==> config.mk <==
export PLATFORM = ihp-sg13g2
export DESIGN_NAME = tipi_bus_ctrl
export DESIGN_NICKNAME = d
export VERILOG_FILES = /design/src/rtl/tipi_pkg.sv /design/src/rtl/tipi_rpi_shifter.sv /design/src/rtl/tipi_bus_ctrl.sv
export SDC_FILE = /design/constraint.sdc
export NUM_CORES = 1
export LEC_CHECK = 0
export BUFFER_PORTS_ARGS = -buffer_cell sg13g2_buf_2
export CAP_MARGIN = 20
export CORE_MARGIN = 17
export CORE_UTILIZATION = 62
export DETAILED_ROUTE_END_ITERATION = 12
export GPL_ROUTABILITY_DRIVEN = 1
export GPL_TIMING_DRIVEN = 0
export PLACE_DENSITY = 0.87
export SLEW_MARGIN = 30
export SYNTH_ARGS = -nofsm -noshare
export SYNTH_HDL_FRONTEND = slang
export SYNTH_SLANG_ARGS = --single-unit
==> constraint.sdc <==
create_clock -name clk -period 2.93 [get_ports clk]
set_input_delay 0.586 -clock clk [delete_from_list [all_inputs] [get_ports clk]]
set_output_delay 0.586 -clock clk [all_outputs]
set_load 0.005 [all_outputs]
==> src/rtl/tipi_pkg.sv <==
// Shared constants, read-FSM state and read-source encodings for the TIPI bus sequencer.
package tipi_pkg;

    localparam logic [15:0] DSR_LO  = 16'h4000;
    localparam logic [15:0] DSR_HI  = 16'h5FF7;
    localparam logic [15:0] A_RDATA = 16'h5FFB;
    localparam logic [15:0] A_RCTRL = 16'h5FF9;
    localparam logic [15:0] A_TDATA = 16'h5FFF;
    localparam logic [15:0] A_TCTRL = 16'h5FFD;

    localparam int unsigned ROM_WAIT_CLKS = 2;
    localparam int unsigned TI_AW         = 16;
    localparam int unsigned TI_DW         = 8;

    typedef enum logic [2:0] {
        ST_IDLE,
        ST_DECODE,
        ST_ROM_WAIT,
        ST_DRIVE,
        ST_RELEASE
    } rd_state_e;

    typedef enum logic [1:0] {
        SRC_NONE,
        SRC_ROM,
        SRC_RDATA,
        SRC_RCTRL
    } rd_src_e;

    // Map a TI read address onto the source that answers it.
    function automatic rd_src_e decode_src(input logic [15:0] a);
        rd_src_e src;
        src = SRC_NONE;
        if (a == A_RDATA) begin
            src = SRC_RDATA;
        end else if (a == A_RCTRL) begin
            src = SRC_RCTRL;
        end else if ((a >= DSR_LO) && (a <= DSR_HI)) begin
            src = SRC_ROM;
        end
        return src;
    endfunction

endpackage

==> src/rtl/tipi_rpi_shifter.sv <==
// One RPi serial channel: synchronizer, shift-clock edge detect, 8-bit shifter and
// an output latch whose update is deferred while the read FSM is sourcing it.
module tipi_rpi_shifter
    import tipi_pkg::*;
#(
    parameter int unsigned SYNC_STAGES = 2
) (
    input  logic       clk,
    input  logic       rst,
    input  logic       sclk,
    input  logic       sdata,
    input  logic       le,
    input  logic       hold,
    output logic [7:0] latch
);

    localparam int unsigned SW = 3;

    logic [SW-1:0] sync_q [SYNC_STAGES];
    logic          sclk_s;
    logic          sdata_s;
    logic          le_s;
    logic          sclk_d;
    logic          rise;
    logic [7:0]    shift_q;
    logic [7:0]    pend_val;
    logic          pend;

    assign {sclk_s, sdata_s, le_s} = sync_q[SYNC_STAGES-1];
    assign rise = sclk_s & ~sclk_d;

    always_ff @(posedge clk) begin
        if (rst) begin
            for (int i = 0; i < int'(SYNC_STAGES); i++) begin
                sync_q[i] <= '0;
            end
        end else begin
            sync_q[0] <= {sclk, sdata, le};
            for (int i = 1; i < int'(SYNC_STAGES); i++) begin
                sync_q[i] <= sync_q[i-1];
            end
        end
    end

    // A copy request while held parks the shifter value; a later request replaces it.
    always_ff @(posedge clk) begin
        if (rst) begin
            sclk_d   <= 1'b0;
            shift_q  <= 8'h00;
            pend     <= 1'b0;
            pend_val <= 8'h00;
            latch    <= 8'h00;
        end else begin
            sclk_d <= sclk_s;
            if (rise && !le_s) begin
                shift_q <= {shift_q[6:0], sdata_s};
            end
            if (rise && le_s) begin
                if (hold) begin
                    pend     <= 1'b1;
                    pend_val <= shift_q;
                end else begin
                    latch <= shift_q;
                    pend  <= 1'b0;
                end
            end else if (pend && !hold) begin
                latch <= pend_val;
                pend  <= 1'b0;
            end
        end
    end

endmodule

==> src/rtl/tipi_bus_ctrl.sv <==
// TI-bus sequencer: DSR-window read FSM, TI register write capture and RPi latches.
// TI buses use MSB-first numbering; here bit 15 of ti_a is TI A0 and bit 7 of ti_data is D0.
module tipi_bus_ctrl
    import tipi_pkg::*;
#(
    parameter int unsigned ROM_AW      = 13,
    parameter int unsigned SYNC_STAGES = 2
) (
    input  logic              clk,
    input  logic              rst,
    input  logic              crubit,
    input  logic [15:0]       ti_a,
    input  logic [7:0]        ti_data,
    input  logic              ti_memen,
    input  logic              ti_we,
    input  logic              ti_dbin,
    input  logic              rpi_cclk,
    input  logic              rpi_dclk,
    input  logic              rpi_sdata,
    input  logic              rpi_le,
    output logic [ROM_AW-1:0] rom_addr,
    input  logic [7:0]        rom_q,
    output logic [7:0]        bus_d,
    output logic              bus_oe_n,
    output logic [7:0]        td_q,
    output logic [7:0]        tc_q,
    output logic [7:0]        rd_latch,
    output logic [7:0]        rc_latch,
    output logic              td_stb,
    output logic              tc_stb
);

    localparam int unsigned TI_SW = TI_AW + TI_DW + 3;

    logic [TI_SW-1:0] ti_sync [SYNC_STAGES];
    logic [15:0]      a_s;
    logic [7:0]       data_s;
    logic             memen_s;
    logic             we_s;
    logic             dbin_s;
    logic             memen_d;
    logic             we_d;
    logic             wr_start;
    logic             rd_start;
    logic             hold_rd;
    logic             hold_rc;
    rd_state_e        state;
    rd_src_e          src;
    logic [1:0]       wait_cnt;

    assign {a_s, data_s, memen_s, we_s, dbin_s} = ti_sync[SYNC_STAGES-1];

    // Address, data and strobes share one synchronizer so they stay cycle-aligned.
    always_ff @(posedge clk) begin
        if (rst) begin
            for (int i = 0; i < int'(SYNC_STAGES); i++) begin
                ti_sync[i] <= '0;
            end
            memen_d <= 1'b0;
            we_d    <= 1'b0;
        end else begin
            ti_sync[0] <= {ti_a, ti_data, ti_memen, ti_we, ti_dbin};
            for (int i = 1; i < int'(SYNC_STAGES); i++) begin
                ti_sync[i] <= ti_sync[i-1];
            end
            memen_d <= memen_s;
            we_d    <= we_s;
        end
    end

    // A write seen in the same clk as a read start takes priority.
    assign wr_start = we_d & ~we_s & ~memen_s & crubit;
    assign rd_start = memen_d & ~memen_s & dbin_s & crubit & ~wr_start;

    always_ff @(posedge clk) begin
        if (rst) begin
            td_q   <= 8'h00;
            tc_q   <= 8'h00;
            td_stb <= 1'b0;
            tc_stb <= 1'b0;
        end else begin
            td_stb <= 1'b0;
            tc_stb <= 1'b0;
            if (wr_start && (a_s == A_TDATA)) begin
                td_q   <= data_s;
                td_stb <= 1'b1;
            end
            if (wr_start && (a_s == A_TCTRL)) begin
                tc_q   <= data_s;
                tc_stb <= 1'b1;
            end
        end
    end

    // rom_addr is loaded at cycle start so the block RAM has settled by the end of ROM_WAIT.
    always_ff @(posedge clk) begin
        if (rst) begin
            state    <= ST_IDLE;
            src      <= SRC_NONE;
            wait_cnt <= 2'd0;
            rom_addr <= '0;
            bus_d    <= 8'h00;
            bus_oe_n <= 1'b1;
        end else begin
            case (state)
                ST_IDLE: begin
                    if (rd_start) begin
                        state    <= ST_DECODE;
                        src      <= decode_src(a_s);
                        rom_addr <= a_s[ROM_AW-1:0];
                    end
                end
                ST_DECODE: begin
                    if (!crubit) begin
                        state <= ST_RELEASE;
                    end else begin
                        case (src)
                            SRC_ROM: begin
                                state    <= ST_ROM_WAIT;
                                wait_cnt <= 2'(ROM_WAIT_CLKS - 1);
                            end
                            SRC_RDATA: begin
                                state    <= ST_DRIVE;
                                bus_d    <= rd_latch;
                                bus_oe_n <= 1'b0;
                            end
                            SRC_RCTRL: begin
                                state    <= ST_DRIVE;
                                bus_d    <= rc_latch;
                                bus_oe_n <= 1'b0;
                            end
                            default: begin
                                state <= ST_IDLE;
                                src   <= SRC_NONE;
                            end
                        endcase
                    end
                end
                ST_ROM_WAIT: begin
                    if (!crubit) begin
                        state <= ST_RELEASE;
                    end else if (wait_cnt == 2'd0) begin
                        state    <= ST_DRIVE;
                        bus_d    <= rom_q;
                        bus_oe_n <= 1'b0;
                    end else begin
                        wait_cnt <= wait_cnt - 2'd1;
                    end
                end
                ST_DRIVE: begin
                    if (!crubit || memen_s || !dbin_s) begin
                        state    <= ST_RELEASE;
                        bus_oe_n <= 1'b1;
                    end
                end
                ST_RELEASE: begin
                    state    <= ST_IDLE;
                    src      <= SRC_NONE;
                    bus_oe_n <= 1'b1;
                end
                default: begin
                    state    <= ST_IDLE;
                    src      <= SRC_NONE;
                    bus_oe_n <= 1'b1;
                end
            endcase
        end
    end

    assign hold_rd = (state != ST_IDLE) && (src == SRC_RDATA);
    assign hold_rc = (state != ST_IDLE) && (src == SRC_RCTRL);

    tipi_rpi_shifter #(
        .SYNC_STAGES(SYNC_STAGES)
    ) u_data_shifter (
        .clk  (clk),
        .rst  (rst),
        .sclk (rpi_dclk),
        .sdata(rpi_sdata),
        .le   (rpi_le),
        .hold (hold_rd),
        .latch(rd_latch)
    );

    tipi_rpi_shifter #(
        .SYNC_STAGES(SYNC_STAGES)
    ) u_ctrl_shifter (
        .clk  (clk),
        .rst  (rst),
        .sclk (rpi_cclk),
        .sdata(rpi_sdata),
        .le   (rpi_le),
        .hold (hold_rc),
        .latch(rc_latch)
    );

endmodule
==> metrics.cfg, run 1 <==
[power]
ir_worst_vdd_mv = 4.68
power.leakage_nw = 340
power_density_nw_per_um2 = 328
power_mw = 5.53

[status]
violations = max-fanout violations
outcome = complete, but fails checks

[placement]
place_area_um2 = 15300
place_congestion = 0.505
dp.cells = 943
dp_slack_ns = 1.01
place_hpwl_um = 17800
numPortBuffers = 95

[cts]
clkTransAtPathRegs_ns = 0.03
cts_setup_buffers = 0
numCtsBuffers = 49
insertion_delay_ns = 0.37
cts-resized-gates = 0
cts_hold_buf = 0
cts_tree = built
cts.sinks = 163
clock_path_buffers = 3
cts_htree_levels = 5
root_buffer = buf_8

[sta]
clock_skew_ns = 0.0103
fin_ws_ns = 1.33
slew_headroom_pct = 87.3
fin_crit_ns = 1.60
hold_violations = 0
final.period_utilization_pct = 54.6
fin_tns_setup_ns = 0
report.final.slew_viol_count = 0
finalSetupViolCount = 0
fmax_ghz = 0.626
worstMarginPinSlew_ns = 0.318
rsz0062_at_grt = no
drv_fanout = 1

[die]
dieArea_um2 = 32100
die_y_um = 179
num_tap_cells = 0
die_x_um = 179
num_rows = 37
io_pins = 98
initial_core_util_pct = 64.5
core_um2 = 20200

[detailed_routing]
drtIter0Drc = 351
drt_wl_total_um = 25300
drt-pass1-iter-count = 5
detail_route.wl_per_cell_um = 25.4
drtAntennaViolNets = 0
vias = 5549
vias_per_cell = 5.58
drc = 0

[yosys]
ys.flop_type = dfrbpq_1
yosysWarnings = 1
yosys-top-cells-count = 163 x dfrbpq_1, 114 x nor2b_1, 52 x nand2_1, 48 x mux2_1, 40 x nand2b_1
synth_top_cell_area_share_pct = 61.2
synth_top_area_cell = dfrbpq_1
avgSynthCellArea_um2 = 20.1
syn-instance-count = 650
synth-seq-area-share_pct = 61.2
ys_ff_latch = 163
synthesis.area_um2 = 13000
synthTopCellsByArea = dfrbpq_1 61%, nor2b_1 7.9%, mux2_1 6.7%, nand2_1 2.9%, nand2b_1 2.8%
ys_types = 30
synth_most_common_cell = dfrbpq_1

[grt]
grtUsageTotal_pct = 10.8
grt_pass1_wl_um = 39600
grt-ovfl-total = 0
antenna_found_initial = 0
grt_max_degree = 17
grt_pass1_vias = 5764

[flow_run]
maxCapViolCount = 0

[worst_setup_path]
required_ns = 3.16
cp_slowest_cell = nor3_2
endpoint_kind = flop
cp-start-kind = flop
arrival_ns = 1.83
crit_type = flop to flop
cpMostUsedCell = buf_1
path_cells = nand3b_1 > buf_4 > buf_1 > nor3_2 > buf_8 > buf_1 > nand2_1 > a21oi_1
cpPeakStageDelay_ns = 0.28
crit_fanout = 8

[layout]
fin_nets = 1036
layout-drive-gt1-share_pct = 19.1
instances_no_fill = 995
largest_reg_flops = 54
areaGrowthSynthToFinish_pct = 29.3
design_area_um2 = 16900
diodes = 0
regMostFlops = ti_sync
fill_cells = 695
reg_top3 = ti_sync x54, rom_addr x13

[hold_path]
holdCritPathClass = flop to flop

layout by cell type, fill, tap and decap left out:
cell type / count
inv_1: 15
a21o_1: 11
nor3_2: 3
mux2_1: 48
and3_1: 9
nand3_1: 5
or3_1: 1
and2_1: 5
nor4_2: 2
tiehi: 163
a21oi_2: 11
nand4_1: 9
nand3b_1: 5
nor2_1: 10
nor4_1: 12
nand2_1: 52
nand2_2: 10
buf_8: 38
a22oi_1: 6
nand2b_1: 40
dfrbpq_1: 163
a21oi_1: 39
buf_4: 5
or2_1: 2
o21ai_1: 9
nor2b_1: 114
buf_16: 16
buf_2: 105
nor3_1: 15
buf_1: 64
a221oi_1: 8
worst max-delay path: cells and delay by family (launching register included):
kind | cells | cell delay, ns
compound gates | 1 | 0.08
buf+inv | 4 | 0.64
flops | 1 | 0.20
simple gates | 3 | 0.56
cell type report:
| cell class | count | area (µm²) | share of cell area [%] |
|---|---|---|---|
| Sequential cell | 163 | 7990 | 47.4 |
| Multi-Input combinational cell | 426 | 4500 | 26.7 |
| Clock buffer | 49 | 1500 | 8.92 |
| Tie cell | 163 | 1180 | 7.02 |
| Timing Repair Buffer | 131 | 1120 | 6.66 |
| Buffer | 48 | 484 | 2.87 |
| Inverter | 12 | 65.3 | 0.387 |
| Clock inverter | 3 | 16.3 | 0.0968 |
power breakdown:
group | total (mW) | switching, mW | internal [mW]
logic | 0.128 | 0.0759 | 0.0519
registers | 3.06 | 0.0102 | 3.05
clock network | 2.34 | 0.723 | 1.62
routing by layer:
layer / part of all wire (%) / vias up / wire (µm) / global-route usage [%]
Metal2: 56 / 2496 / 14200 / 29.9
Metal3: 39 / 201 / 9810 / 15.0
Metal5: 0 / - / 0 / 0
Metal1: - / 2852 / - / -
Metal4: 5.3 / 0 / 1330 / 0.211
cell families after synthesis:
kind of cell,after synthesis,synth area share [%]
mux,48,6.68
other cells,1,0.0556
flops,163,61.2
simple gates,294,20.8
buf+inv,60,4.22
compound gates,84,7.02
final timing paths:
path | from | to | slack [ns] | depth (start not counted)
setup / recovery | u_ctrl_shifter.sync_q[0][3]$_SDFF_PP0_ | u_ctrl_shifter.pend_val[5]$_SDFFE_PP0P_ | 1.33 | 8
hold / removal | ti_sync[0][3]$_SDFF_PP0_ | ti_sync[0][30]$_SDFF_PP0_ | 0.25 | 1
setup reg to reg | u_ctrl_shifter.sync_q[0][3]$_SDFF_PP0_ | u_ctrl_shifter.pend_val[5]$_SDFFE_PP0P_ | 1.33 | 8
hold reg to reg | ti_sync[0][3]$_SDFF_PP0_ | ti_sync[0][30]$_SDFF_PP0_ | 0.25 | 1
through the flow:
stage | util [%] | hold WS (ns)
after global placement | 74.6 | 0.247
final | 83.4 | 0.253
after global routing | 83.4 | 0.260
after detailed placement | 75.9 | 0.248
after CTS | 83.4 | 0.255
after floorplan | - | 0.246
No activity file was read; power rests on OpenSTA's default activity.
==> run 2: changes to the inputs <==
--- a/config.mk
+++ b/config.mk
@@ -5,14 +5,15 @@
 export SDC_FILE = /design/constraint.sdc
 export NUM_CORES = 1
 export LEC_CHECK = 0
+export ABC_AREA = 1
 export BUFFER_PORTS_ARGS = -buffer_cell sg13g2_buf_2
 export CAP_MARGIN = 20
 export CORE_MARGIN = 17
-export CORE_UTILIZATION = 62
+export CORE_UTILIZATION = 51
 export DETAILED_ROUTE_END_ITERATION = 12
 export GPL_ROUTABILITY_DRIVEN = 1
 export GPL_TIMING_DRIVEN = 0
-export PLACE_DENSITY = 0.87
+export PLACE_DENSITY = 0.76
 export SLEW_MARGIN = 30
 export SYNTH_ARGS = -nofsm -noshare
 export SYNTH_HDL_FRONTEND = slang
==> constraint.sdc (replaced) <==
create_clock -name clk -period 1.4 [get_ports clk]
set_input_delay 0.28 -clock clk [delete_from_list [all_inputs] [get_ports clk]]
set_output_delay 0.28 -clock clk [all_outputs]
set_load 0.005 [all_outputs]
==> run 2 against run 1 <==
Net effect:
- the flow still finishes with violations (max-fanout violations)
- clock skew is 0.0027 ns lower
- setup slack got worse by 1.2 ns
- synthesized area fell by 4.0%
- sequential power up 110%
- sequential share of layout area rose by 1.2 points
- first-iteration DRC count is 44% lower
- clock power grew 110%
- critical path type unchanged
- largest power group unchanged
- highest routed layer is now Metal5
==> metrics.cfg, run 2 <==
[status]
outcome = complete, but fails checks
violations = max-fanout violations

[yosys]
synth_top_cell_area_share_pct = 63.8
avgSynthCellArea_um2 = 18.5
ys_types = 28
yosysWarnings = 1
synthTopCellsByArea = dfrbpq_1 64%, a21oi_1 7.1%, o21ai_1 5.5%, nor2b_1 5.4%, nor2_1 4.1%
ys.flop_type = dfrbpq_1
syn-instance-count = 676
synth_top_area_cell = dfrbpq_1
synth-seq-area-share_pct = 63.8
synthesis.area_um2 = 12500
ys_ff_latch = 163
yosys-top-cells-count = 163 x dfrbpq_1, 98 x a21oi_1, 76 x o21ai_1, 74 x nor2b_1, 71 x nor2_1
synth_most_common_cell = dfrbpq_1

[layout]
largest_reg_flops = 54
areaGrowthSynthToFinish_pct = 31.2
design_area_um2 = 16400
layout_common_cells = 163 x dfrbpq_1, 163 x tiehi, 102 x buf_2
diodes = 0
fin_nets = 1071
layout-drive-gt1-share_pct = 19.1
reg_top3 = ti_sync x54, rom_addr x13
instances_no_fill = 1030
regMostFlops = ti_sync
utilization_pct = 69.7

[cts]
clock_path_buffers = 3
numCtsBuffers = 49
cts_htree_levels = 5
cts_tree = built
insertion_delay_ns = 0.37
root_buffer = buf_8
clkTransAtPathRegs_ns = 0.03
cts.sinks = 163

[hold_path]
hp-start = ti_data[1]
holdCritPathClass = primary input to flop

[flow_run]
maxCapViolCount = 0

[grt]
grt-ovfl-total = 0
grt_pass1_vias = 5356
antenna_found_initial = 0
grt_pass1_wl_um = 33600
grtUsageTotal_pct = 8.07
grt_max_degree = 17

[detailed_routing]
vias = 5286
route.metal3.wl_um = 8870
vias_per_cell = 5.13
drc = 0
detail_route.wl_per_cell_um = 20.9
routedLengthmetal2_um = 12100
drtIter0Drc = 198
drtAntennaViolNets = 0
drt_wl_total_um = 21500
metal4_length_um = 611
drt-pass1-iter-count = 4

[worst_setup_path]
crit_path_start = state[0]$_SDFFE_PP0P_
cp-start-kind = flop
crit_fanout = 8
required_ns = 1.65
arrival_ns = 1.56
endpoint_kind = flop
rr_startpoint = state[0]$_SDFFE_PP0P_
crit_type = flop to flop

[sta]
worstMarginPinSlew_ns = 0.223
clock_skew_ns = 0.00760
fin_crit_ns = 1.32
report.final.slew_viol_count = 0
fin_ws_ns = 0.0818
final.period_utilization_pct = 94.2
finalSetupViolCount = 0
fmax_ghz = 0.759
drv_fanout = 1
slew_headroom_pct = 91.1
hold_violations = 0
rsz0062_at_grt = no

[placement]
numPortBuffers = 95
place_area_um2 = 14800
place_congestion = 0.494
dp_slack_ns = -0.224
dp.cells = 968
place_hpwl_um = 16500

[die]
die_x_um = 191
num_rows = 40
dieArea_um2 = 36400
io_pins = 98
die_y_um = 191
core_um2 = 23600
num_tap_cells = 0
initial_core_util_pct = 53.1

[power]
ir_worst_vdd_mv = 9.82
power_mw = 11.6
power_density_nw_per_um2 = 705
power.leakage_nw = 557

## run 2: changes by cell type after synthesis, sizes merged, moves of 8 or more
cell	previous run	this run
a21o	11	0
a21oi	50	100
a221oi	8	0
buf	48	33
inv	12	65
mux2	48	8
nand2	62	33
nand2b	40	4
nor2	10	78
nor2b	114	75
nor4	14	1
o21ai	9	76
## run 2: final cells by class
| cell class | count | area (µm²) |
|---|---|---|
| Timing Repair Buffer | 140 | 1210 |
| Clock buffer | 49 | 1500 |
| Inverter | 65 | 377 |
| Multi-Input combinational cell | 414 | 3770 |
| Clock inverter | 3 | 16.3 |
| Sequential cell | 163 | 7990 |
| Fill cell | 1082 | 7150 |
| Tie cell | 163 | 1180 |
| Buffer | 33 | 388 |
## run 2: repair_timing
item	in CTS	in global routing
endpoints found under the hold margin	0	0
setup endpoints to repair	18	23
setup buffers	1	9
hold buffers	0	0
pin swaps	1	4
gates resized for setup	4	5
## run 2: worst paths after layout
kind                          endpoint  slack (ns)  depth (start not counted)
max              bus_d[7]$_SDFFE_PP0P_        0.08                         12
min           ti_sync[0][4]$_SDFF_PP0_        0.06                          2
max reg2reg      bus_d[7]$_SDFFE_PP0P_        0.08                         12
min reg2reg  ti_sync[0][34]$_SDFF_PP0_        0.25                          1
## run 2: metrics by stage
step	setup TNS, ns	hold WS (ns)
floorplan	0	0.246
global placement	0	0.248
detailed placement	-7.85	0.248
CTS	0	0.0380
global route	0	0.0245
finish	0	0.0621
## run 2: cells by family after synthesis
logic type	count (synthesis)	synth area share (%)
AND/OR/NAND/NOR	229	16.0
flip-flops	163	63.8
buffers and inverters	98	6.11
other	1	0.0580
multiplexers	8	1.16
AO/OA/AOI/OAI	177	12.9
## run 2: routing by layer
metal	share of wire [%]	vias to the layer above	global-route usage (%)
Metal5	0.032	-	0
Metal4	2.8	2	0.110
Metal3	41	101	12.3
Metal2	56	2279	20.8
Metal1	-	2904	-
## run 2: critical path, stage by stage, from the launching register on
cell and delay (ns):
dfrbpq_1 0.22, nor2_2 0.07, nand2_2 0.06, buf_8 0.08
buf_4 0.11, inv_1 0.05, o21ai_1 0.05, nand2b_1 0.08
nor2_2 0.12, buf_8 0.11, buf_4 0.11, o21ai_1 0.07
a21oi_2 0.07
## run 2: power breakdown
| group | internal [mW] | switching [mW] |
|---|---|---|
| logic | 0.116 | 0.167 |
| registers | 6.43 | 0.0326 |
| clock network | 3.39 | 1.46 |
| total | 9.93 | 1.66 |
==> run 3: changes to the inputs <==
--- a/config.mk
+++ b/config.mk
@@ -8,6 +8,7 @@
 export ABC_AREA = 1
 export BUFFER_PORTS_ARGS = -buffer_cell sg13g2_buf_2
 export CAP_MARGIN = 20
+export CORE_ASPECT_RATIO = 0.75
 export CORE_MARGIN = 17
 export CORE_UTILIZATION = 51
 export DETAILED_ROUTE_END_ITERATION = 12
==> run 3 against run 2 <==
Net effect:
- the flow still finishes with violations (max-fanout violations)
- count of clock-buffer cells in the layout stayed put
- wire length grew 5.9%
- via count down 2.1%
- non-clock buffer count is 4 lower
- final area shrank 0.20%
- flip-flop and latch count did not move
- fmax rose by 2.0%
- core utilization down 0.98 points
- total power increased by 0.49%
- combinational power is 1% higher
- register-to-register slack improved by 0.03 ns
- critical endpoint is now u_data_shifter.pend_val[7]$_SDFFE_PP0P_
==> metrics.cfg, run 3 (synthesis gave the netlist of run 2 again) <==
[detailed_routing]
drc = 0
drtAntennaViolNets = 0
route.metal3.wl_um = 11100
metal4_length_um = 264
routedLengthmetal2_um = 11400
detail_route.wl_per_cell_um = 22.2
drt_wl_total_um = 22800
vias = 5177
drtIter0Drc = 156
drt-pass1-iter-count = 4
vias_per_cell = 5.05

[grt]
grtUsageTotal_pct = 8.63
grt-ovfl-total = 0
grt_max_degree = 17
antenna_found_initial = 0
grt_pass1_wl_um = 35900
grt_pass1_vias = 5530

[die]
dieArea_um2 = 36500
die_x_um = 215
num_rows = 35
io_pins = 98
die_y_um = 170
initial_core_util_pct = 52.4
core_um2 = 23900
num_tap_cells = 0

[sta]
fin_ws_ns = 0.107
slew_headroom_pct = 89.3
drv_fanout = 1
rsz0062_at_grt = no
clock_skew_ns = 0.00704
worstMarginPinSlew_ns = 0.269
fmax_ghz = 0.774
fin_crit_ns = 1.29
fin_tns_setup_ns = 0
report.final.slew_viol_count = 0
hold_violations = 0
finalSetupViolCount = 0
final.period_utilization_pct = 92.3

[layout]
layout-drive-gt1-share_pct = 19.3
design_area_um2 = 16400
utilization_pct = 68.7
reg_top3 = ti_sync x54, rom_addr x13
diodes = 0
largest_reg_flops = 54
fin_nets = 1067
regMostFlops = ti_sync
areaGrowthSynthToFinish_pct = 31.0
layout_common_cells = 163 x dfrbpq_1, 163 x tiehi, 104 x buf_2

[worst_setup_path]
required_ns = 1.64
arrival_ns = 1.53
cp-start-kind = flop
crit_fanout = 8
reg2regPathDepth = 9
endpoint_kind = flop
crit_type = flop to flop

[hold_path]
min_path_cells = 2
holdCritPathClass = primary input to flop

[placement]
dp_slack_ns = -0.189
place_hpwl_um = 17500
place_congestion = 0.492
numPortBuffers = 95
place_area_um2 = 14800

[cts]
cts_tree = built
cts_htree_levels = 5
clock_path_buffers = 3
cts.sinks = 163
root_buffer = buf_8
clkTransAtPathRegs_ns = 0.03
numCtsBuffers = 49
insertion_delay_ns = 0.37

[power]
power_mw = 11.6
power_density_nw_per_um2 = 710
clkPwrFrac_pct = 42.1
p_int_mw = 9.93
p_switching_mw = 1.71
power_frac_comb_pct = 2.5
ir_worst_vdd_mv = 12.2
power.leakage_nw = 573
seq_power_share_pct = 55.5
netSwitchingFraction_pct = 14.7

[status]
outcome = complete, but fails checks
violations = max-fanout violations

[flow_run]
maxCapViolCount = 0

run 3: cell count changes in the layout (fill, tap and decap cells not counted):
cell | previous run | this run
buf_1 | 58 | 53
buf_2 | 102 | 104
buf_4 | 6 | 5
run 3: power groups by stage:
stage | Combinational (mW) | Clock (mW) | Sequential, mW
final | 0.288 | 4.90 | 6.46
after detailed placement | 0.279 | 0 | 6.51
after floorplan | 0.183 | 0 | 6.50
after global placement | 0.258 | 0 | 6.51
after CTS | 0.281 | 4.93 | 6.46
after global routing | 0.325 | 5.16 | 6.46
run 3: repair_timing:
action	4_1_cts	5_1_grt
pin swaps	3	3
setup endpoints to repair	16	25
setup buffers	3	3
hold buffers	0	0
gates resized for setup	3	6
run 3: metrics by stage:
stage          hold WS, ns  instances
2_1_floorplan        0.246        838
3_3_place_gp         0.248        933
3_5_place_dp         0.248        968
4_1_cts             0.0435       1023
5_1_grt             0.0317       1026
6_report            0.0633       1026
run 3: worst paths after layout:
check | startpoint | to | slack, ns
worst max-delay path | state[1]$_SDFFE_PP0P_ | u_data_shifter.pend_val[7]$_SDFFE_PP0P_ | 0.11
worst min register to register | ti_sync[0][18]$_SDFF_PP0_ | ti_sync[0][45]$_SDFF_PP0_ | 0.25
worst min-delay path | ti_a[11] | ti_sync[0][22]$_SDFF_PP0_ | 0.06
worst max register to register | state[1]$_SDFFE_PP0P_ | u_data_shifter.pend_val[7]$_SDFFE_PP0P_ | 0.11
run 3: layer usage:
layer / GRT usage, % / part of all wire (%) / vias up
Metal1: - / - / 2897
Metal4: 0.109 / 1.2 / 4
Metal5: 0 / 0.061 / -
Metal3: 15.3 / 49 / 59
Metal2: 19.5 / 50 / 2217
run 3: layout make-up:
type	count	area [µm²]
inverters	65	377
clock buffers	49	1500
clock inverters	3	16.3
flip-flops and latches	163	7990
multi-input cells	414	3770
plain buffers	33	388
tie cells	163	1180
repair buffers	136	1180
fillers	1139	7480
run 3: critical path: stages, from the launching register on:
cell and delay, ns:
dfrbpq_1 0.22, inv_2 0.08, nand2_1 0.07, inv_2 0.08, nor3_2 0.16, nand2_2 0.12, buf_4 0.10, buf_1 0.15
o21ai_1 0.13, a21oi_1 0.06
